The PDK used here is ASAP7 with modified .lib files: the timing, capacitance and power values were changed, while the .lef, .gds and wire RC files are unchanged. All results below are for the modified .lib, and differ from what the original PDK gives.

--- src/rtl/pipe_mismatch_monitor.sv ---
// Compares the non-blocking and blocking shift-register triplets cycle by cycle,
// flagging disagreements, capturing the first one and counting them.
module pipe_mismatch_monitor #(
    parameter int SETTLE_CYC = 2,
    parameter int CYC_W      = 8,
    parameter int CNT_W      = 8
) (
    input  logic             clk,
    input  logic             rst,
    input  logic             en,
    input  logic             clr,
    input  logic [2:0]       nb_vec,
    input  logic [2:0]       bk_vec,
    output logic             mismatch,
    output logic             err,
    output logic [CYC_W-1:0] first_cyc,
    output logic [2:0]       first_nb,
    output logic [2:0]       first_bk,
    output logic [CNT_W-1:0] mm_cnt,
    output logic             busy
);

    typedef enum logic [1:0] {IDLE, SETTLE, COMPARE, ERROR} state_t;

    localparam int SW = (SETTLE_CYC > 1) ? $clog2(SETTLE_CYC) : 1;
    localparam logic [SW-1:0] SETTLE_LAST = SW'((SETTLE_CYC > 0) ? SETTLE_CYC - 1 : 0);
    // A zero-length settle window skips straight to comparing.
    localparam state_t START_STATE = (SETTLE_CYC == 0) ? COMPARE : SETTLE;

    state_t           state_q, state_d;
    logic [SW-1:0]    settle_q, settle_d;
    logic [CYC_W-1:0] cyc_q, cyc_d;
    logic [2:0]       nb_q, bk_q;
    logic             mismatch_q, mismatch_d;
    logic             err_q, err_d;
    logic [CYC_W-1:0] first_cyc_q, first_cyc_d;
    logic [2:0]       first_nb_q, first_nb_d;
    logic [2:0]       first_bk_q, first_bk_d;
    logic [CNT_W-1:0] cnt_q, cnt_d;
    logic             diff;

    assign diff = (nb_q != bk_q);

    always_comb begin
        state_d     = state_q;
        settle_d    = settle_q;
        cyc_d       = cyc_q;
        mismatch_d  = 1'b0;
        err_d       = err_q;
        first_cyc_d = first_cyc_q;
        first_nb_d  = first_nb_q;
        first_bk_d  = first_bk_q;
        cnt_d       = cnt_q;
        case (state_q)
            IDLE: begin
                if (en) begin
                    state_d  = START_STATE;
                    settle_d = '0;
                    cyc_d    = '0;
                end
            end
            SETTLE: begin
                if (!en) begin
                    state_d  = IDLE;
                    settle_d = '0;
                    cyc_d    = '0;
                end else if (settle_q == SETTLE_LAST) begin
                    state_d = COMPARE;
                end else begin
                    settle_d = settle_q + SW'(1);
                end
            end
            default: begin
                if (!en) begin
                    state_d  = IDLE;
                    settle_d = '0;
                    cyc_d    = '0;
                end else begin
                    mismatch_d = diff;
                    if (cyc_q != '1) cyc_d = cyc_q + CYC_W'(1);
                    if (diff) begin
                        state_d = ERROR;
                        err_d   = 1'b1;
                        if (cnt_q != '1) cnt_d = cnt_q + CNT_W'(1);
                        // Only the very first divergence since reset/clear is recorded.
                        if (!err_q) begin
                            first_cyc_d = cyc_q;
                            first_nb_d  = nb_q;
                            first_bk_d  = bk_q;
                        end
                    end
                end
            end
        endcase
    end

    always_ff @(posedge clk or posedge rst) begin
        if (rst) begin
            state_q     <= IDLE;
            settle_q    <= '0;
            cyc_q       <= '0;
            nb_q        <= '0;
            bk_q        <= '0;
            mismatch_q  <= 1'b0;
            err_q       <= 1'b0;
            first_cyc_q <= '0;
            first_nb_q  <= '0;
            first_bk_q  <= '0;
            cnt_q       <= '0;
        end else if (clr) begin
            state_q     <= IDLE;
            settle_q    <= '0;
            cyc_q       <= '0;
            nb_q        <= '0;
            bk_q        <= '0;
            mismatch_q  <= 1'b0;
            err_q       <= 1'b0;
            first_cyc_q <= '0;
            first_nb_q  <= '0;
            first_bk_q  <= '0;
            cnt_q       <= '0;
        end else begin
            state_q     <= state_d;
            settle_q    <= settle_d;
            cyc_q       <= cyc_d;
            nb_q        <= nb_vec;
            bk_q        <= bk_vec;
            mismatch_q  <= mismatch_d;
            err_q       <= err_d;
            first_cyc_q <= first_cyc_d;
            first_nb_q  <= first_nb_d;
            first_bk_q  <= first_bk_d;
            cnt_q       <= cnt_d;
        end
    end

    assign mismatch  = mismatch_q;
    assign err       = err_q;
    assign first_cyc = first_cyc_q;
    assign first_nb  = first_nb_q;
    assign first_bk  = first_bk_q;
    assign mm_cnt    = cnt_q;
    assign busy      = (state_q != IDLE);

endmodule

--- config.mk ---
export PLATFORM = asap7
export DESIGN_NAME = pipe_mismatch_monitor
export DESIGN_NICKNAME = d
export VERILOG_FILES = /design/src/rtl/pipe_mismatch_monitor.sv
export SDC_FILE = /design/constraint.sdc
export NUM_CORES = 1
export LEC_CHECK = 0
export ABC_AREA = 1
export BUFFER_PORTS_ARGS = -buffer_cell BUFx2_ASAP7_75t_R
export CAP_MARGIN = 20
export CELL_PAD_IN_SITES_DETAIL_PLACEMENT = 0
export CELL_PAD_IN_SITES_GLOBAL_PLACEMENT = 1
export CORE_MARGIN = 0.5
export CORE_UTILIZATION = 35
export CORNER = WC
export CTS_CLUSTER_SIZE = 12
export DETAILED_ROUTE_END_ITERATION = 7
export PLACE_DENSITY = 0.66
export SKIP_LAST_GASP = 1
export SLEW_MARGIN = 15
export SYNTH_ARGS = -nofsm -noshare
export SYNTH_HDL_FRONTEND = slang
export SYNTH_SLANG_ARGS = --single-unit
export WC_NLDM_LIB_FILES = /design/modified/asap7sc7p5t_AO_RVT_SS_nldm_211120.lib /design/modified/asap7sc7p5t_INVBUF_RVT_SS_nldm_220122.lib /design/modified/asap7sc7p5t_OA_RVT_SS_nldm_211120.lib /design/modified/asap7sc7p5t_SIMPLE_RVT_SS_nldm_211120.lib /design/modified/asap7sc7p5t_SEQ_RVT_SS_nldm_220123.lib
--- constraint.sdc ---
# times in ps, capacitances in fF
create_clock -name clk -period 445 [get_ports clk]
set_clock_uncertainty 5 [all_clocks]
set_input_delay 133.5 -clock clk [delete_from_list [all_inputs] [get_ports clk]]
set_output_delay 133.5 -clock clk [all_outputs]
set_load 3 [all_outputs]
--- asap7_excerpts/config.mk ---
# Some lines of asap7/config.mk
# A value set with ?= is a default, which the design's own settings replace.
export DONT_USE_CELLS          = *x1p*_ASAP7* *xp*_ASAP7*
export DONT_USE_CELLS          += SDF* ICG*
export IO_PLACER_H             ?= M4
export IO_PLACER_V             ?= M5
export PLACE_DENSITY ?= 0.60
export MIN_ROUTING_LAYER       ?= M2
export MIN_CLK_ROUTING_LAYER   ?= M4
export MAX_ROUTING_LAYER       ?= M7
--- asap7_excerpts/tech.lef ---
# Some lines of asap7/lef/asap7_tech_1x_201209.lef
LAYER M1
  TYPE ROUTING ;
  DIRECTION VERTICAL ;
  PITCH 0.036 ;
  WIDTH 0.018 ;
END M1
LAYER M2
  TYPE ROUTING ;
  DIRECTION HORIZONTAL ;
  WIDTH 0.018 ;
  PITCH 0.045 0.036 ;
END M2
LAYER M3
  TYPE ROUTING ;
  DIRECTION VERTICAL ;
  PITCH 0.036 ;
  WIDTH 0.018 ;
END M3
LAYER M4
  TYPE ROUTING ;
  DIRECTION HORIZONTAL ;
  PITCH 0.048 ;
  WIDTH 0.024 ;
END M4
LAYER M5
  TYPE ROUTING ;
  DIRECTION VERTICAL ;
  PITCH 0.048 ;
  WIDTH 0.024 ;
END M5
LAYER M6
  TYPE ROUTING ;
  DIRECTION HORIZONTAL ;
  PITCH 0.064 ;
  WIDTH 0.032 ;
END M6
LAYER M7
  TYPE ROUTING ;
  DIRECTION VERTICAL ;
  PITCH 0.064 ;
  WIDTH 0.032 ;
  TYPE ROUTING ;
  DIRECTION VERTICAL ;
END M7
# Some lines of asap7/lef/asap7sc7p5t_28_R_1x_220121a.lef
SITE asap7sc7p5t
  CLASS CORE ;
  SIZE 0.054 BY 0.270 ;
END asap7sc7p5t
--- asap7_excerpts/setRC.tcl ---
# Some lines of asap7/setRC.tcl
# Resistance in kohm and capacitance in fF, per um of wire. Final timing uses extracted values instead.
set_layer_rc -layer M2 -resistance 4.62311E-02 -capacitance 1.84542E-01
set_layer_rc -layer M3 -resistance 3.63251E-02 -capacitance 1.53955E-01
set_layer_rc -layer M4 -resistance 2.03083E-02 -capacitance 1.89434E-01
set_layer_rc -layer M5 -resistance 1.93005E-02 -capacitance 1.71593E-01
set_layer_rc -layer M6 -resistance 1.18619E-02 -capacitance 1.76146E-01
set_layer_rc -layer M7 -resistance 1.25311E-02 -capacitance 1.47030E-01
set_wire_rc -signal -resistance 3.23151E-02 -capacitance 1.73323E-01
set_wire_rc -clock -resistance 5.13971E-02 -capacitance 1.44549E-01
--- asap7_excerpts/modified/cells.lib ---
/* modified .lib: these are not the original PDK's values */
/* Excerpt of the modified library that the flow read. Cells: for some kinds of gate, the type with
   the most total area after synthesis (run 1). It also covers part of the worst setup path after
   synthesis (run 1). Delay tables are given for some arcs of that path, cut to the rows and columns
   near its slews and loads. Where several tables fit an arc's edges, the slowest sets its delay;
   tables that set no delay on this path are left out. Further tables are examples, with their first
   few index points only. Units and nominal conditions, the same in each file, are given once.
   Everything else is left out. */
/* /design/modified/asap7sc7p5t_AO_RVT_SS_nldm_211120.lib (modified) */
library (asap7sc7p5t_AO_RVT_SS_nldm_211120) {
  delay_model : table_lookup;
  capacitive_load_unit (1,ff);
  leakage_power_unit : "1pW";
  time_unit : "1ps";
  voltage_unit : "1V";
  input_threshold_pct_fall : 50;
  input_threshold_pct_rise : 50;
  nom_voltage : 0.63;
  output_threshold_pct_fall : 50;
  output_threshold_pct_rise : 50;
  slew_lower_threshold_pct_fall : 10;
  slew_lower_threshold_pct_rise : 10;
  slew_upper_threshold_pct_fall : 90;
  slew_upper_threshold_pct_rise : 90;
  lu_table_template (delay_template_7x7_x1) {
    variable_1 : input_net_transition;
    variable_2 : total_output_net_capacitance;
  }
  cell (AO21x1_ASAP7_75t_R) {
    area : 0.08748;
    leakage_power () {
      value : 733.962;
    }
    pin (Y) {
      direction : output;
      function : "(A1 * A2) + (B)";
      max_capacitance : 46.08;
      timing () {
        related_pin : "A1";
        timing_sense : positive_unate;
        timing_type : combinational;
        cell_rise (delay_template_7x7_x1) {
          index_1 ("5, 10");
          index_2 ("0.72, 1.44");
          values ( \
            "25.2663, 30.6428", \
            "26.5593, 31.939" \
          );
        }
      }
    }
    pin (A1) {
      direction : input;
      capacitance : 0.488781;
    }
    pin (A2) {
      direction : input;
      capacitance : 0.501839;
    }
    pin (B) {
      direction : input;
      capacitance : 0.502684;
    }
  }
}
/* /design/modified/asap7sc7p5t_INVBUF_RVT_SS_nldm_220122.lib (modified) */
library (asap7sc7p5t_INVBUF_RVT_SS_nldm_211120) {
  lu_table_template (delay_template_7x7_x1) {
    variable_1 : input_net_transition;
    variable_2 : total_output_net_capacitance;
  }
  cell (BUFx12f_ASAP7_75t_R) {
    area : 0.26244;
    leakage_power () {
      value : 6676.09;
    }
    pin (Y) {
      direction : output;
      function : "A";
      max_capacitance : 368.64;
      timing () {
        related_pin : "A";
        timing_sense : positive_unate;
        timing_type : combinational;
        cell_rise (delay_template_7x7_x1) {
          index_1 ("5, 10, 20, 40");
          index_2 ("5.76, 11.52");
          values ( \
            "19.2447, 22.8672", \
            "20.9952, 24.6188", \
            "24.3417, 27.9418", \
            "30.314, 33.9474" \
          );
        }
        cell_fall (delay_template_7x7_x1) {
          index_1 ("10, 20");
          index_2 ("5.76, 11.52");
          values ( \
            "23.4587, 26.6515", \
            "26.7346, 29.9369" \
          );
        }
      }
    }
    pin (A) {
      direction : input;
      capacitance : 1.9147;
    }
  }
  cell (BUFx6f_ASAP7_75t_R) {
    area : 0.1458;
    pin (Y) {
      direction : output;
      function : "A";
      max_capacitance : 184.32;
      timing () {
        related_pin : "A";
        timing_sense : positive_unate;
        timing_type : combinational;
        cell_fall (delay_template_7x7_x1) {
          index_1 ("5, 10, 20");
          index_2 ("5.76, 11.52");
          values ( \
            "24.6713, 29.8534", \
            "26.3517, 31.4887", \
            "29.6171, 34.8111" \
          );
        }
      }
    }
    pin (A) {
      direction : input;
      capacitance : 0.984931;
    }
  }
  cell (INVx1_ASAP7_75t_R) {
    area : 0.04374;
    leakage_power () {
      value : 445.51;
    }
    pin (Y) {
      direction : output;
      function : "!A";
      max_capacitance : 46.08;
    }
    pin (A) {
      direction : input;
      capacitance : 0.630855;
    }
  }
  cell (INVx5_ASAP7_75t_R) {
    area : 0.10206;
    pin (Y) {
      direction : output;
      function : "!A";
      max_capacitance : 184.32;
      timing () {
        related_pin : "A";
        timing_sense : negative_unate;
        timing_type : combinational;
        cell_rise (delay_template_7x7_x1) {
          index_1 ("5, 10, 20, 40");
          index_2 ("2.88, 5.76");
          values ( \
            "5.43115, 7.86061", \
            "6.60659, 9.05658", \
            "8.61357, 11.3445", \
            "11.3926, 15.2207" \
          );
        }
      }
    }
    pin (A) {
      direction : input;
      capacitance : 2.94059;
    }
  }
}
/* /design/modified/asap7sc7p5t_OA_RVT_SS_nldm_211120.lib (modified) */
library (asap7sc7p5t_OA_RVT_SS_nldm_211120) {
  lu_table_template (delay_template_7x7_x1) {
    variable_1 : input_net_transition;
    variable_2 : total_output_net_capacitance;
  }
  power_lut_template (power_template_7x7_x1) {
    variable_1 : input_transition_time;
    variable_2 : total_output_net_capacitance;
  }
  cell (OAI21x1_ASAP7_75t_R) {
    area : 0.11664;
    leakage_power () {
      value : 1699.2;
    }
    pin (Y) {
      direction : output;
      function : "(!A1 * !A2) + (!B)";
      max_capacitance : 46.08;
      timing () {
        related_pin : "B";
        timing_sense : negative_unate;
        timing_type : combinational;
        when : "(!A1 * A2)";
        cell_rise (delay_template_7x7_x1) {
          index_1 ("10, 20, 40");
          index_2 ("0.72, 1.44, 2.88");
          values ( \
            "8.40176, 10.4532, 14.5097", \
            "11.0267, 13.5227, 17.5634", \
            "14.5556, 18.0417, 23.4381" \
          );
        }
      }
      internal_power () {
        related_pin : "B";
        when : "(!A1 * A2)";
        rise_power (power_template_7x7_x1) {
          index_1 ("5, 10");
          index_2 ("0.72, 1.44, 2.88");
          values ( \
            "0.179616, 0.181863, 0.183835", \
            "0.176423, 0.178666, 0.181845" \
          );
        }
      }
    }
    pin (A1) {
      direction : input;
      capacitance : 0.935698;
    }
    pin (A2) {
      direction : input;
      capacitance : 0.795674;
    }
    pin (B) {
      direction : input;
      capacitance : 1.06248;
    }
  }
}
/* /design/modified/asap7sc7p5t_SIMPLE_RVT_SS_nldm_211120.lib (modified) */
library (asap7sc7p5t_SIMPLE_RVT_SS_nldm_211120) {
  lu_table_template (delay_template_7x7_x1) {
    variable_1 : input_net_transition;
    variable_2 : total_output_net_capacitance;
  }
  power_lut_template (power_template_7x7_x1) {
    variable_1 : input_transition_time;
    variable_2 : total_output_net_capacitance;
  }
  cell (AND2x2_ASAP7_75t_R) {
    area : 0.08748;
    leakage_power () {
      value : 1061.48;
    }
    pin (Y) {
      direction : output;
      function : "(A * B)";
      max_capacitance : 92.16;
      internal_power () {
        related_pin : "B";
        rise_power (power_template_7x7_x1) {
          index_1 ("5, 10, 20");
          index_2 ("1.44, 2.88, 5.76");
          values ( \
            "0.0916397, 0.0956327, 0.0991789", \
            "0.090519, 0.0942473, 0.0978905", \
            "0.0881753, 0.0916285, 0.0950684" \
          );
        }
      }
    }
    pin (A) {
      direction : input;
      capacitance : 0.572795;
    }
    pin (B) {
      direction : input;
      capacitance : 0.627697;
    }
  }
  cell (AND3x2_ASAP7_75t_R) {
    area : 0.10206;
    pin (Y) {
      direction : output;
      function : "(A * B * C)";
      max_capacitance : 92.16;
      timing () {
        related_pin : "B";
        timing_sense : positive_unate;
        timing_type : combinational;
        cell_rise (delay_template_7x7_x1) {
          index_1 ("5, 10, 20");
          index_2 ("1.44, 2.88, 5.76");
          values ( \
            "21.515, 25.0207, 30.8984", \
            "22.2063, 25.7241, 31.587", \
            "23.4833, 27.0021, 32.8617" \
          );
        }
      }
    }
    pin (A) {
      direction : input;
      capacitance : 0.701527;
    }
    pin (B) {
      direction : input;
      capacitance : 0.652137;
    }
    pin (C) {
      direction : input;
      capacitance : 0.694044;
    }
  }
  cell (NAND2x1_ASAP7_75t_R) {
    area : 0.08748;
    leakage_power () {
      value : 938.308;
    }
    pin (Y) {
      direction : output;
      function : "(!A) + (!B)";
      max_capacitance : 46.08;
      timing () {
        related_pin : "A";
        timing_sense : negative_unate;
        timing_type : combinational;
        cell_rise (delay_template_7x7_x1) {
          index_1 ("5, 10, 20");
          index_2 ("0.72, 1.44, 2.88");
          values ( \
            "14.1904, 18.69, 27.4996", \
            "15.7491, 20.2874, 29.1335", \
            "19.1029, 23.6136, 32.46" \
          );
        }
      }
    }
    pin (A) {
      direction : input;
      capacitance : 1.10988;
    }
    pin (B) {
      direction : input;
      capacitance : 1.10933;
    }
  }
  cell (NOR2x1_ASAP7_75t_R) {
    area : 0.08748;
    leakage_power () {
      value : 797.993;
    }
    pin (Y) {
      direction : output;
      function : "(!A * !B)";
      max_capacitance : 46.08;
      timing () {
        related_pin : "A";
        timing_sense : negative_unate;
        timing_type : combinational;
        cell_rise (delay_template_7x7_x1) {
          index_1 ("5, 10");
          index_2 ("0.72, 1.44");
          values ( \
            "12.4108, 16.5494", \
            "13.8634, 18.0326" \
          );
        }
      }
    }
    pin (A) {
      direction : input;
      capacitance : 1.23167;
    }
    pin (B) {
      direction : input;
      capacitance : 1.25191;
    }
  }
  cell (OR4x1_ASAP7_75t_R) {
    area : 0.10206;
    leakage_power () {
      value : 836.69;
    }
    pin (Y) {
      direction : output;
      function : "(A) + (B) + (C) + (D)";
      max_capacitance : 46.08;
      timing () {
        related_pin : "D";
        timing_sense : positive_unate;
        timing_type : combinational;
        cell_fall (delay_template_7x7_x1) {
          index_1 ("10, 20");
          index_2 ("0.72, 1.44");
          values ( \
            "34.7461, 38.5319", \
            "35.823, 39.6137" \
          );
        }
      }
    }
    pin (A) {
      direction : input;
      capacitance : 0.626006;
    }
    pin (B) {
      direction : input;
      capacitance : 0.576164;
    }
    pin (C) {
      direction : input;
      capacitance : 0.571614;
    }
    pin (D) {
      direction : input;
      capacitance : 0.593189;
    }
  }
  cell (TIEHIx1_ASAP7_75t_R) {
    area : 0.04374;
    leakage_power () {
      value : 0.609401;
    }
    pin (H) {
      direction : output;
      function : "1";
    }
  }
  cell (XNOR2x1_ASAP7_75t_R) {
    area : 0.17496;
    leakage_power () {
      value : 3190.68;
    }
    pin (Y) {
      direction : output;
      function : "(A * B) + (!A * !B)";
      max_capacitance : 46.08;
      timing () {
        related_pin : "A";
        timing_sense : positive_unate;
        timing_type : combinational;
        when : "B";
        cell_rise (delay_template_7x7_x1) {
          index_1 ("5, 10");
          index_2 ("0.72, 1.44, 2.88");
          values ( \
            "18.6451, 20.8917, 24.574", \
            "19.5929, 21.7873, 25.6045" \
          );
        }
      }
    }
    pin (A) {
      direction : input;
      capacitance : 1.56027;
    }
    pin (B) {
      direction : input;
      capacitance : 1.57015;
    }
  }
}
/* /design/modified/asap7sc7p5t_SEQ_RVT_SS_nldm_220123.lib (modified) */
library (asap7sc7p5t_SEQ_RVT_SS_nldm_220123) {
  lu_table_template (delay_template_7x7) {
    variable_1 : input_net_transition;
    variable_2 : total_output_net_capacitance;
  }
  power_lut_template (passive_power_template_7x1) {
    variable_1 : input_transition_time;
  }
  cell (DFFASRHQNx1_ASAP7_75t_R) {
    area : 0.37908;
    leakage_power () {
      value : 2522.77;
    }
    pin (QN) {
      direction : output;
      function : "IQN";
      max_capacitance : 46.08;
      timing () {
        related_pin : "CLK";
        timing_sense : non_unate;
        timing_type : rising_edge;
        cell_rise (delay_template_7x7) {
          index_1 ("5, 10");
          index_2 ("0.72, 1.44, 2.88");
          values ( \
            "45.2467, 50.1251, 58.2146", \
            "46.3519, 51.2392, 59.3263" \
          );
        }
      }
    }
    pin (CLK) {
      direction : input;
      capacitance : 0.538138;
      internal_power () {
        when : "(!D * !RESETN * !SETN * !QN)";
        rise_power (passive_power_template_7x1) {
          index_1 ("5, 10, 20");
          values ( \
            "0.188919, 0.187519, 0.185303" \
          );
        }
      }
    }
    pin (D) {
      direction : input;
      capacitance : 0.654486;
    }
    pin (RESETN) {
      direction : input;
      capacitance : 0.872991;
    }
    pin (SETN) {
      direction : input;
      capacitance : 1.27275;
    }
    ff (IQN,IQNN) {
      clear : "!SETN";
      clocked_on : "CLK";
      next_state : "!D";
      preset : "!RESETN";
    }
  }
}
(results with the modified .lib)
# Yosys cells after proc, flatten, opt, wreduce, memory -nomap -nowiden
# Cells that the tools add are included.
dict set report classes {
  n_eq_ne 12
  addsub 3
  mux 48
  n_reduce_logical 12
}
# operator count
set ops {}
lappend ops {{$mux 8} 15}
lappend ops {{$mux 3} 12}
lappend ops {{$add 8x1->8 const B} 2}
lappend ops {{$ne 8x8->1 const B} 2}
lappend ops {{$pmux 8 s2} 1}
lappend ops {{$mux 1} 12}
lappend ops {{$mux 2} 6}
lappend ops {{$reduce_and 3->1} 3}
lappend ops {{$ne 4x1->1 const B} 2}
lappend ops {{$reduce_and 4->1} 2}
lappend ops {{$reduce_bool 2->1} 4}
lappend ops {{$ne 3x3->1 const B} 2}
lappend ops {{$ne 5x1->1 const B} 1}
lappend ops {{$ne 4x4->1 const B} 1}
lappend ops {{$pmux 2 s2} 1}
lappend ops {{$ne 3x3->1} 1}
lappend ops {{$eq 2x1->1 const B} 1}
lappend ops {{$logic_not 2->1} 1}
lappend ops {{$ne 2x1->1 const B} 1}
lappend ops {{$ne 2x2->1 const B} 1}
lappend ops {{$pmux 1 s2} 1}
lappend ops {{$reduce_and 2->1} 1}
lappend ops {{$reduce_or 2->1} 1}
lappend ops {{$add 1x1->1 const B} 1}
dict set report word_totals {
  in_bits 10
  reg_bits 41
}

# Logic depth before layout (Yosys ltp)
# Gate-level depths: netlist (run 1).
dict set report logic_depth {
  depth_word 6
  ltp_mapped 9
  ltp_nobuf 9
}

# Worst setup path after synthesis (run 1)
# OpenSTA, ideal clock, no wires.
dict set report synth_path {
  path_kind {input-to-reg}
  startpoint {input clr}
  endpoint {register first_bk_q[1] (netlist: first_bk[1])}
  n_path_buf 3
  arrival_time_ps 295.2
  cell_stages 8
  path_slack_ps 123.0
  t_required_ps 418.2
  cell_sequence {BUFx6f -> INVx5 -> AND3x2 -> BUFx12f -> INVx6 -> BUFx12f -> OR4x1 -> OAI21x1}
}
dict set report synth_between {
  elab_chain_len 2
  word_cells_on_any_way 6
  cone_classes {2 x eq/ne; 1 x mux; 3 x reduce/logical}
}
# item line_no
set synth_rtl {}
lappend synth_rtl {{start, declared} 11} ;# input logic clr,
lappend synth_rtl {{$ne 2x2->1 (no source line) (tied with other cells)} n/a}
lappend synth_rtl {{$reduce_and 4->1 (no source line)} n/a}
lappend synth_rtl {{end signal, assigned} 132} ;# first_bk_q <= first_bk_d;
lappend synth_rtl {{end, declared} 38} ;# logic [2:0] first_bk_q, first_bk_d;
# Parallel ways exist; a longest one is shown, timed or not.
# A chain may end at the register's enable or synchronous reset.

# Worst setup path in the final report (run 1)
dict set report layout_path {
  startpoint {register err_q (netlist: err)}
  endpoint {output err}
}
# item line_no
set layout_lines {}
lappend layout_lines {{start, declared} 35} ;# logic err_q, err_d;
lappend layout_lines {{start signal, assigned} 129} ;# err_q <= err_d;
lappend layout_lines {{end, declared} 15} ;# output logic err,
# No word-level cell between the ends.

# Cells and area after synthesis (run 1), for the excerpt's cell types
# lib_cell count total_area_um2
set synth_cells_by_type {}
lappend synth_cells_by_type {DFFASRHQNx1 41 15.542}
lappend synth_cells_by_type {OAI21x1 32 3.732}
lappend synth_cells_by_type {AND2x2 37 3.237}
lappend synth_cells_by_type {INVx1 47 2.056}
lappend synth_cells_by_type {OR4x1 14 1.429}
lappend synth_cells_by_type {BUFx12f 3 0.787}
lappend synth_cells_by_type {AO21x1 6 0.525}
lappend synth_cells_by_type {XNOR2x1 3 0.525}
lappend synth_cells_by_type {NAND2x1 5 0.437}
lappend synth_cells_by_type {NOR2x1 4 0.350}
lappend synth_cells_by_type {BUFx6f 1 0.146}
lappend synth_cells_by_type {AND3x2 1 0.102}
lappend synth_cells_by_type {INVx5 1 0.102}
lappend synth_cells_by_type {TIEHIx1 1 0.044}
lappend synth_cells_by_type {{other types (14)} 55 5.132}
lappend synth_cells_by_type {total 251 34.146}

# Worst setup path after synthesis (run 1), arc by arc
# OpenSTA, ideal clock, no wires.
dict set report synth_path_start {
  path_kind {input-to-reg}
  input_arrival_ps 133.5
}
# lib_cell arc edges in_slew_ps fanout load_cap_fF cell_delay_ps out_arrival_ps
set synth_path_arcs {}
lappend synth_path_arcs {BUFx6f {A -> Y} {fall -> fall} 0.0 5 5.83 23.1 156.6}
lappend synth_path_arcs {INVx5 {A -> Y} {fall -> rise} 15.8 8 5.75 10.4 166.9}
lappend synth_path_arcs {AND3x2 {B -> Y} {rise -> rise} 13.3 1 1.91 23.8 190.7}
lappend synth_path_arcs {BUFx12f {A -> Y} {rise -> rise} 13.8 7 8.50 24.0 214.7}
lappend synth_path_arcs {INVx6 {A -> Y} {rise -> fall} 16.0 9 8.44 9.7 224.4}
lappend synth_path_arcs {BUFx12f {A -> Y} {fall -> fall} 11.4 10 6.45 24.3 248.7}
lappend synth_path_arcs {OR4x1 {D -> Y} {fall -> fall} 12.3 1 1.06 36.8 285.5}
lappend synth_path_arcs {OAI21x1 {B -> Y} {fall -> rise} 15.7 1 0.65 9.7 295.2}
dict set report synth_capture {
  arrival_time_ps 295.2
  t_required_ps 418.2
  path_slack_ps 123.0
}

(results with the modified .lib)
==> results.yml, run 1 <==
place:
  port-buffer-count: 34
  place_congestion: 0.525
  placed_area_sq_um: 39.2
  dpl.hpwl_microns: 411
global_routing:
  overflow: 0
  grt_max_degree: 42
  grt_pass1_wl_microns: 988
  grt_pass1_vias: 2125
  grt_usage_pct: 6.42
route:
  num_vias: 2213
  final_antenna_net_count: 0
  wl_m3_microns: 299
  finalWirelength_microns: 582
  firstDrtPassIters: 2
  routedWlPerCell_microns: 1.47
  drtIter0Drc: 69
  drc: 0
  m2_length_microns: 242
  wl_m4_microns: 28
  viasPerCell: 5.59
clock_tree:
  cts_setup_buffers: 0
  clk_path_buf_depth: 2
  cts_resized: 0
  cts_hold_buf: 0
  cts.reportedPaths.clkPinSlew_ps: 69
  cts_tree: "built"
  h-tree-depth: 2
  clock-sinks: 41
  clk_latency_ps: 79
  root_buffer: "BUFx2"
  cts_made_buffers: 5
final_layout:
  nets: 333
  area_growth_pct: 16.6
  antennaDiodeCount: 0
  stdcell_area_sq_um: 39.8
  drive_above_1_share_pct: 32.4
  final_core_util_pct: 41.7
synth:
  ys_types: 28
  syn_inst: 251
  ys_warn_count: 1
  ys_async_sr_fraction_pct: 100
  ys.flop_type: "DFFASRHQNx1"
  yosysSeqAreaShare_pct: 45.5
  synth-seq-cells: 41
  syn_area_sq_um: 34.1
  synth.avg_cell_area_sq_um: 0.136
setup_path:
  cp_max_fo: 17
  startpoint_type: "register"
  crit_type: "register to output pin"
  worstPathArrival_ps: 253
  crit_path_end_kind: "output pin"
  required_ps: 307
floorplan:
  io_pins: 35
  fp-row-count: 36
  die_area_sq_um: 118
  core_sq_um: 95.5
  initial_utilization_pct: 35.7
  die_h_microns: 10.9
  die-width_microns: 10.9
timing:
  holdWs_ps: 43.7
  tightest_slew_ps: 212
  min_period_over_period_pct: 88.0
  relSlewSlack_pct: 33.8
  tns_ps: 0
  period_needed_ps: 392
  final-setup-viol-count: 0
  final_hold_viol_count: 0
  finalMaxSlewViolations: 0
  rsz0062_at_grt: "no"
  max_freq_mhz: 2550
status:
  status: "complete, no violations"
flow_run:
  cap_violations: 0
power_and_ir_drop:
  p_leak_nw: 276
  powerDensity_mw_per_mm2: 3510
  ir_drop_mv: 1.02
min_path:
  hold_path_class: "register to register"
-- Yosys cell counts, types with 4 or more instances --
cell type,count,share of area [%]
NOR2x1,4,1.0
AO21x1,6,1.5
AND3x1,20,5.1
OR4x1,14,4.2
OR2x2,7,1.8
NAND2x1,5,1.3
INVx2,7,1.2
INVx1,47,6.0
OR3x1,4,1.0
OAI21x1,32,11
BUFx2,5,1.1
AND2x2,37,9.5
DFFASRHQNx1,41,46
-- per-stage QoR --
stage               instances  setup slack (ps)  total power, mW
CTS                       396              48.1            0.141
finish                    396              53.4            0.140
detailed placement        388              97.0           0.0946
global placement          388              99.6           0.0946
floorplan                 291               123           0.0886
global route              396              39.4            0.146
-- cell usage in the layout (no fill, tap or decap), drive strengths merged, types with 6 or more instances in the layout --
cell	instances
OR4	14
NOR2	6
AND2	38
INV	59
DFFASRHQN	41
OR2	7
BUF	39
OAI21	32
AND3	22
AO21	6
TIEHI	41
-- registers in the layout, indices dropped and copies added, names as in the netlist, 2 cells and up --
register   count
nb_q           3
first_bk       3
first_nb       3
first_cyc      8
mm_cnt         8
state_q        2
bk_q           3
cyc_q          8
-- cells by family after synthesis --
kind of cell	synth area share, %
buffers and inverters	11.7
flip-flops	45.5
AO/OA/AOI/OAI	13.8
other	0.128
AND/OR/NAND/NOR	26.4
XOR/XNOR	2.48
-- report_power, final --
part	switching (mW)	leakage (nW)	internal [mW]
combinational	0.0265	220	0.0126
sequential	0.00315	50.1	0.0502
clock	0.0351	5.23	0.0119
total	0.0647	276	0.0747
-- metal layers --
metal / GRT usage [%] / part of all wire, % / up-vias
M1: - / - / 882
M2: 14.3 / 42 / 1247
M3: 13.3 / 51 / 64
M4: 1.91 / 4.8 / 20
M5: 1.70 / 2.1 / 0
M6: 0 / 0 / 0
M7: 0 / 0 / -
-- worst paths after layout --
kind / endpoint / from / cells after the start / slack (ps)
setup / recovery: err / err$_DFFE_PP0P_ / 2 / 53
hold / removal: first_bk[2]$_DFFE_PP0P_ / first_bk[2]$_DFFE_PP0P_ / 1 / 44
setup reg to reg: mm_cnt[0]$_DFFE_PP0P_ / nb_q[1]$_DFF_PP0_ / 6 / 162
hold reg to reg: first_bk[2]$_DFFE_PP0P_ / first_bk[2]$_DFFE_PP0P_ / 1 / 44
max in group asynchronous: first_cyc[4]$_DFFE_PP0P_ / rst / 2 / 277
min in group asynchronous: mismatch$_DFF_PP0_ / rst / 2 / 113
-- critical path, cell delays in order, from the launching register on --
cell and delay [ps]:
DFFASRHQNx1 60, INVx1 59, BUFx2 56
-- final cells by class --
cell class	instances	area (sq um)
clock buffer	5	0.365
clock inverter	3	0.248
fill	557	55.7
inverter	56	2.70
multi-input combinational	144	14.6
sequential	41	15.5
tap	72	2.10
tie	41	1.79
timing repair buffer	34	2.48
(Power assumes the default switching activity.)
==> inputs of run 2 (changes only) <==
--- a/config.mk
+++ b/config.mk
@@ -11,11 +11,11 @@
 export CELL_PAD_IN_SITES_DETAIL_PLACEMENT = 0
 export CELL_PAD_IN_SITES_GLOBAL_PLACEMENT = 1
 export CORE_MARGIN = 0.5
-export CORE_UTILIZATION = 35
+export CORE_UTILIZATION = 50
 export CORNER = WC
 export CTS_CLUSTER_SIZE = 12
 export DETAILED_ROUTE_END_ITERATION = 7
-export PLACE_DENSITY = 0.66
+export PLACE_DENSITY = 0.88
 export SKIP_LAST_GASP = 1
 export SLEW_MARGIN = 15
 export SYNTH_ARGS = -nofsm -noshare
(results with the modified .lib)
==> run 2 against run 1 <==
Die area down 27%; fmax fell by 1.2%; total power is 0.83% higher; combinational power is essentially flat; clock power grew 3%; worst setup slack got worse by 4.9 ps; utilization increased by 18 points; count of clock-buffer cells in the layout unchanged; critical path depth did not move; register-to-register slack barely moved; critical endpoint unchanged; largest cell class unchanged; highest routed layer unchanged.
==> results.yml, run 2 (synthesis gave the netlist of run 1 again) <==
place:
  dp_cells: 376
  place_congestion: 0.517
  port-buffer-count: 34
  dpl.hpwl_microns: 381
timing:
  rsz0062_at_grt: "no"
  finalMaxSlewViolations: 0
  max_freq_mhz: 2520
  holdWs_ps: 43.3
  final-setup-viol-count: 0
  final_hold_viol_count: 0
  relSlewSlack_pct: 36.2
  tns_ps: 0
  min_period_over_period_pct: 89.1
  period_needed_ps: 396
  tightest_slew_ps: 204
final_layout:
  final_cell_mix: "INVx1 (46), DFFASRHQNx1 (41), TIEHIx1 (41)"
  multi_input_comb_area_sq_um: 14.6
  fill_cells: 378
  area_growth_pct: 16.3
  finalNonFillerCells: 384
  drive_above_1_share_pct: 32.4
  final_common_cell: "INVx1"
  antennaDiodeCount: 0
  final_core_util_pct: 59.7
  seq_area_sq_um: 15.5
  nets: 333
setup_path:
  crit_buf_inv: 2
  startpoint_type: "register"
  worstPathArrival_ps: 258
  required_ps: 307
  cp_max_fo: 17
  path_delay_family: "buffers and inverters"
  cp_cell_sequence: "INVx1, BUFx2"
  crit_type: "register to output pin"
  max_stage_delay_ps: 60
  slowest_stage: "DFFASRHQNx1"
  crit_path_end_kind: "output pin"
clock_tree:
  clk_latency_ps: 80
  clk_path_buf_depth: 2
  root_buffer: "BUFx2"
  cts.reportedPaths.clkPinSlew_ps: 72
  h-tree-depth: 2
  cts_resized: 0
  cts_hold_buf: 0
  cts_tree: "built"
  cts_made_buffers: 5
  clock-sinks: 41
  cts_setup_buffers: 0
min_path:
  hold_path_class: "register to register"
power_and_ir_drop:
  p_leak_nw: 276
  powerDensity_mw_per_mm2: 3550
  finalPower_uw: 141
  ir_drop_mv: 1.23
route:
  drtIter0Drc: 18
  viasPerCell: 5.78
  wl_m3_microns: 276
  m2_length_microns: 202
  finalWirelength_microns: 530
  firstDrtPassIters: 3
  drc: 0
  routedWlPerCell_microns: 1.38
  wl_m4_microns: 37
  num_vias: 2218
  final_antenna_net_count: 0
global_routing:
  grt_usage_pct: 8.16
  grt_max_degree: 42
  overflow: 0
  grt_pass1_wl_microns: 897
  grt_pass1_vias: 2092
status:
  status: "complete, no violations"
floorplan:
  fp-row-count: 30
  die-width_microns: 9.26
  core_sq_um: 66.5
  die_h_microns: 9.26
  die_area_sq_um: 85.8
  initial_utilization_pct: 51.4
  io_pins: 35
flow_run:
  cap_violations: 0
## run 2: cell types whose count changed in the layout (fill, tap and decap cells not counted), sizes merged
cell / previous run / this run
CKINVDC: 0 / 1
INV: 59 / 58
## run 2: final timing paths
check / start / to / slack [ps] / cells after the start
worst max register to register: bk_q[1]$_DFF_PP0_ / mm_cnt[2]$_DFFE_PP0P_ / 160 / 6
worst min register to register: first_bk[2]$_DFFE_PP0P_ / first_bk[2]$_DFFE_PP0P_ / 43 / 1
worst min-delay path: first_bk[2]$_DFFE_PP0P_ / first_bk[2]$_DFFE_PP0P_ / 43 / 1
max in group asynchronous: rst / cyc_q[3]$_DFFE_PP0P_ / 281 / 2
min in group asynchronous: rst / first_bk[1]$_DFFE_PP0P_ / 108 / 2
worst max-delay path: err$_DFFE_PP0P_ / err / 49 / 2
## run 2: per-stage QoR
stage | area (sq um) | setup WS [ps]
2_1_floorplan | 35.9 | 123
3_3_place_gp | 38.8 | 102
3_5_place_dp | 38.8 | 99.0
4_1_cts | 39.7 | 46.5
5_1_grt | 39.7 | 38.0
6_report | 39.7 | 48.5
## run 2: area by class of cell
class                   instances  area share (%)
clock buffers                   5           0.918
clock inverters                 3            1.25
inverters                      56            6.79
multi-input cells             144            36.7
flip-flops and latches         41            39.1
well taps                      60            4.41
tie cells                      41            4.52
repair buffers                 34            6.24
## run 2: routing by layer
metal / part of all wire, % / vias to the layer above / GRT usage, %
M1: - / 883 / -
M2: 38 / 1213 / 17.9
M3: 52 / 101 / 17.0
M4: 7.0 / 21 / 2.56
M5: 2.6 / 0 / 2.51
M6: 0 / 0 / 0
M7: 0 / - / 0
## run 2: where the power goes
part,internal [mW],switching [mW]
clock network,0.0123,0.0361
registers,0.0502,0.00309
logic,0.0126,0.0263
total,0.0751,0.0655
==> inputs of run 3 (changes only) <==
--- a/config.mk
+++ b/config.mk
@@ -15,6 +15,7 @@
 export CORNER = WC
 export CTS_CLUSTER_SIZE = 12
 export DETAILED_ROUTE_END_ITERATION = 7
+export MAX_ROUTING_LAYER = M5
 export PLACE_DENSITY = 0.88
 export SKIP_LAST_GASP = 1
 export SLEW_MARGIN = 15
(results with the modified .lib)
==> run 3 against run 2 <==
Final area did not move; global-route usage increased by 2.6 points; count of clock-buffer cells in the layout did not move; largest power group unchanged; highest routed layer unchanged.
==> results.yml, run 3 (synthesis gave the netlist of run 1 again) <==
floorplan:
  die_h_microns: 9.26
  io_pins: 35
  core_sq_um: 66.5
  fp-row-count: 30
  die_area_sq_um: 85.8
  die-width_microns: 9.26
  initial_utilization_pct: 51.4
global_routing:
  grt_max_degree: 42
  grt_pass1_vias: 2147
  grt_pass1_wl_microns: 909
  overflow: 0
  grt_usage_pct: 10.7
clock_tree:
  cts_hold_buf: 0
  cts_tree: "built"
  clk_path_buf_depth: 2
  cts_made_buffers: 5
  clk_latency_ps: 79
  h-tree-depth: 2
  root_buffer: "BUFx2"
  cts_resized: 0
  cts.reportedPaths.clkPinSlew_ps: 69
  cts_setup_buffers: 0
  clock-sinks: 41
final_layout:
  final_core_util_pct: 59.7
  area_growth_pct: 16.3
  antennaDiodeCount: 0
  final_common_cell: "INVx1"
  final_cell_mix: "INVx1 (46), DFFASRHQNx1 (41), TIEHIx1 (41)"
  nets: 333
  drive_above_1_share_pct: 32.4
timing:
  min_period_over_period_pct: 88.6
  final-setup-viol-count: 0
  tns_ps: 0
  finalMaxSlewViolations: 0
  rsz0062_at_grt: "no"
  relSlewSlack_pct: 36.1
  period_needed_ps: 394
  max_freq_mhz: 2540
  fin_ws_ps: 50.7
  tightest_slew_ps: 204
  final_hold_viol_count: 0
route:
  num_vias: 2212
  drc: 0
  viasPerCell: 5.76
  finalWirelength_microns: 537
  firstDrtPassIters: 4
  final_antenna_net_count: 0
  routedWlPerCell_microns: 1.40
  drtIter0Drc: 17
power_and_ir_drop:
  p_leak_nw: 276
  ir_drop_mv: 1.25
  powerDensity_mw_per_mm2: 3540
setup_path:
  crit_type: "register to output pin"
  cp_max_fo: 17
  required_ps: 307
  startpoint_type: "register"
  crit_path_end_kind: "output pin"
  worstPathArrival_ps: 256
place:
  place_congestion: 0.538
  place_ws_ps: 99.2
  port-buffer-count: 34
  dpl.hpwl_microns: 388
status:
  status: "complete, no violations"
flow_run:
  cap_violations: 0
min_path:
  hold_path_class: "register to register"
## run 3: layout make-up
class	count	area [sq um]
Clock buffer	5	0.365
Clock inverter	3	0.496
Fill cell	382	26.8
Inverter	56	2.70
Multi-Input combinational cell	144	14.6
Sequential cell	41	15.5
Tap cell	60	1.75
Tie cell	41	1.79
Timing Repair Buffer	34	2.48
## run 3: power breakdown
part	leakage, nW	switching, mW	total, mW	internal (mW)
Clock	5.76	0.0358	0.0481	0.0123
Sequential	50.1	0.00308	0.0533	0.0502
Combinational	220	0.0264	0.0392	0.0126
## run 3: metrics by stage
step	cells	hold WS, ps	cell area, sq um	power, mW
floorplan	291	43.9	35.9	0.0886
global placement	376	45.4	38.8	0.0939
detailed placement	376	45.8	38.8	0.0941
CTS	384	44.1	39.7	0.142
global route	384	45.2	39.7	0.147
finish	384	43.3	39.7	0.141
## run 3: worst max-delay path: stages, from the launching register on
cell and delay (ps):
DFFASRHQNx1 60, INVx1 60, BUFx2 57
## run 3: path summary, 6_finish.rpt
check / from / to / slack, ps / cells past startpoint
max reg2reg: nb_q[1]$_DFF_PP0_ / mm_cnt[2]$_DFFE_PP0P_ / 160 / 6
max: err$_DFFE_PP0P_ / err / 51 / 2
min: first_cyc[5]$_DFFE_PP0P_ / first_cyc[5]$_DFFE_PP0P_ / 43 / 1
min reg2reg: first_cyc[5]$_DFFE_PP0P_ / first_cyc[5]$_DFFE_PP0P_ / 43 / 1
max in group asynchronous: rst / state_q[0]$_DFFE_PP0P_ / 283 / 2
min in group asynchronous: rst / first_nb[1]$_DFFE_PP0P_ / 107 / 2
## run 3: layer usage
metal	up-vias	GRT usage (%)	wire (microns)
M5	0	3.30	15
M7	-	-	0
M6	0	-	0
M4	22	1.85	37
M2	1207	17.4	202
M1	883	-	-
M3	100	17.6	281
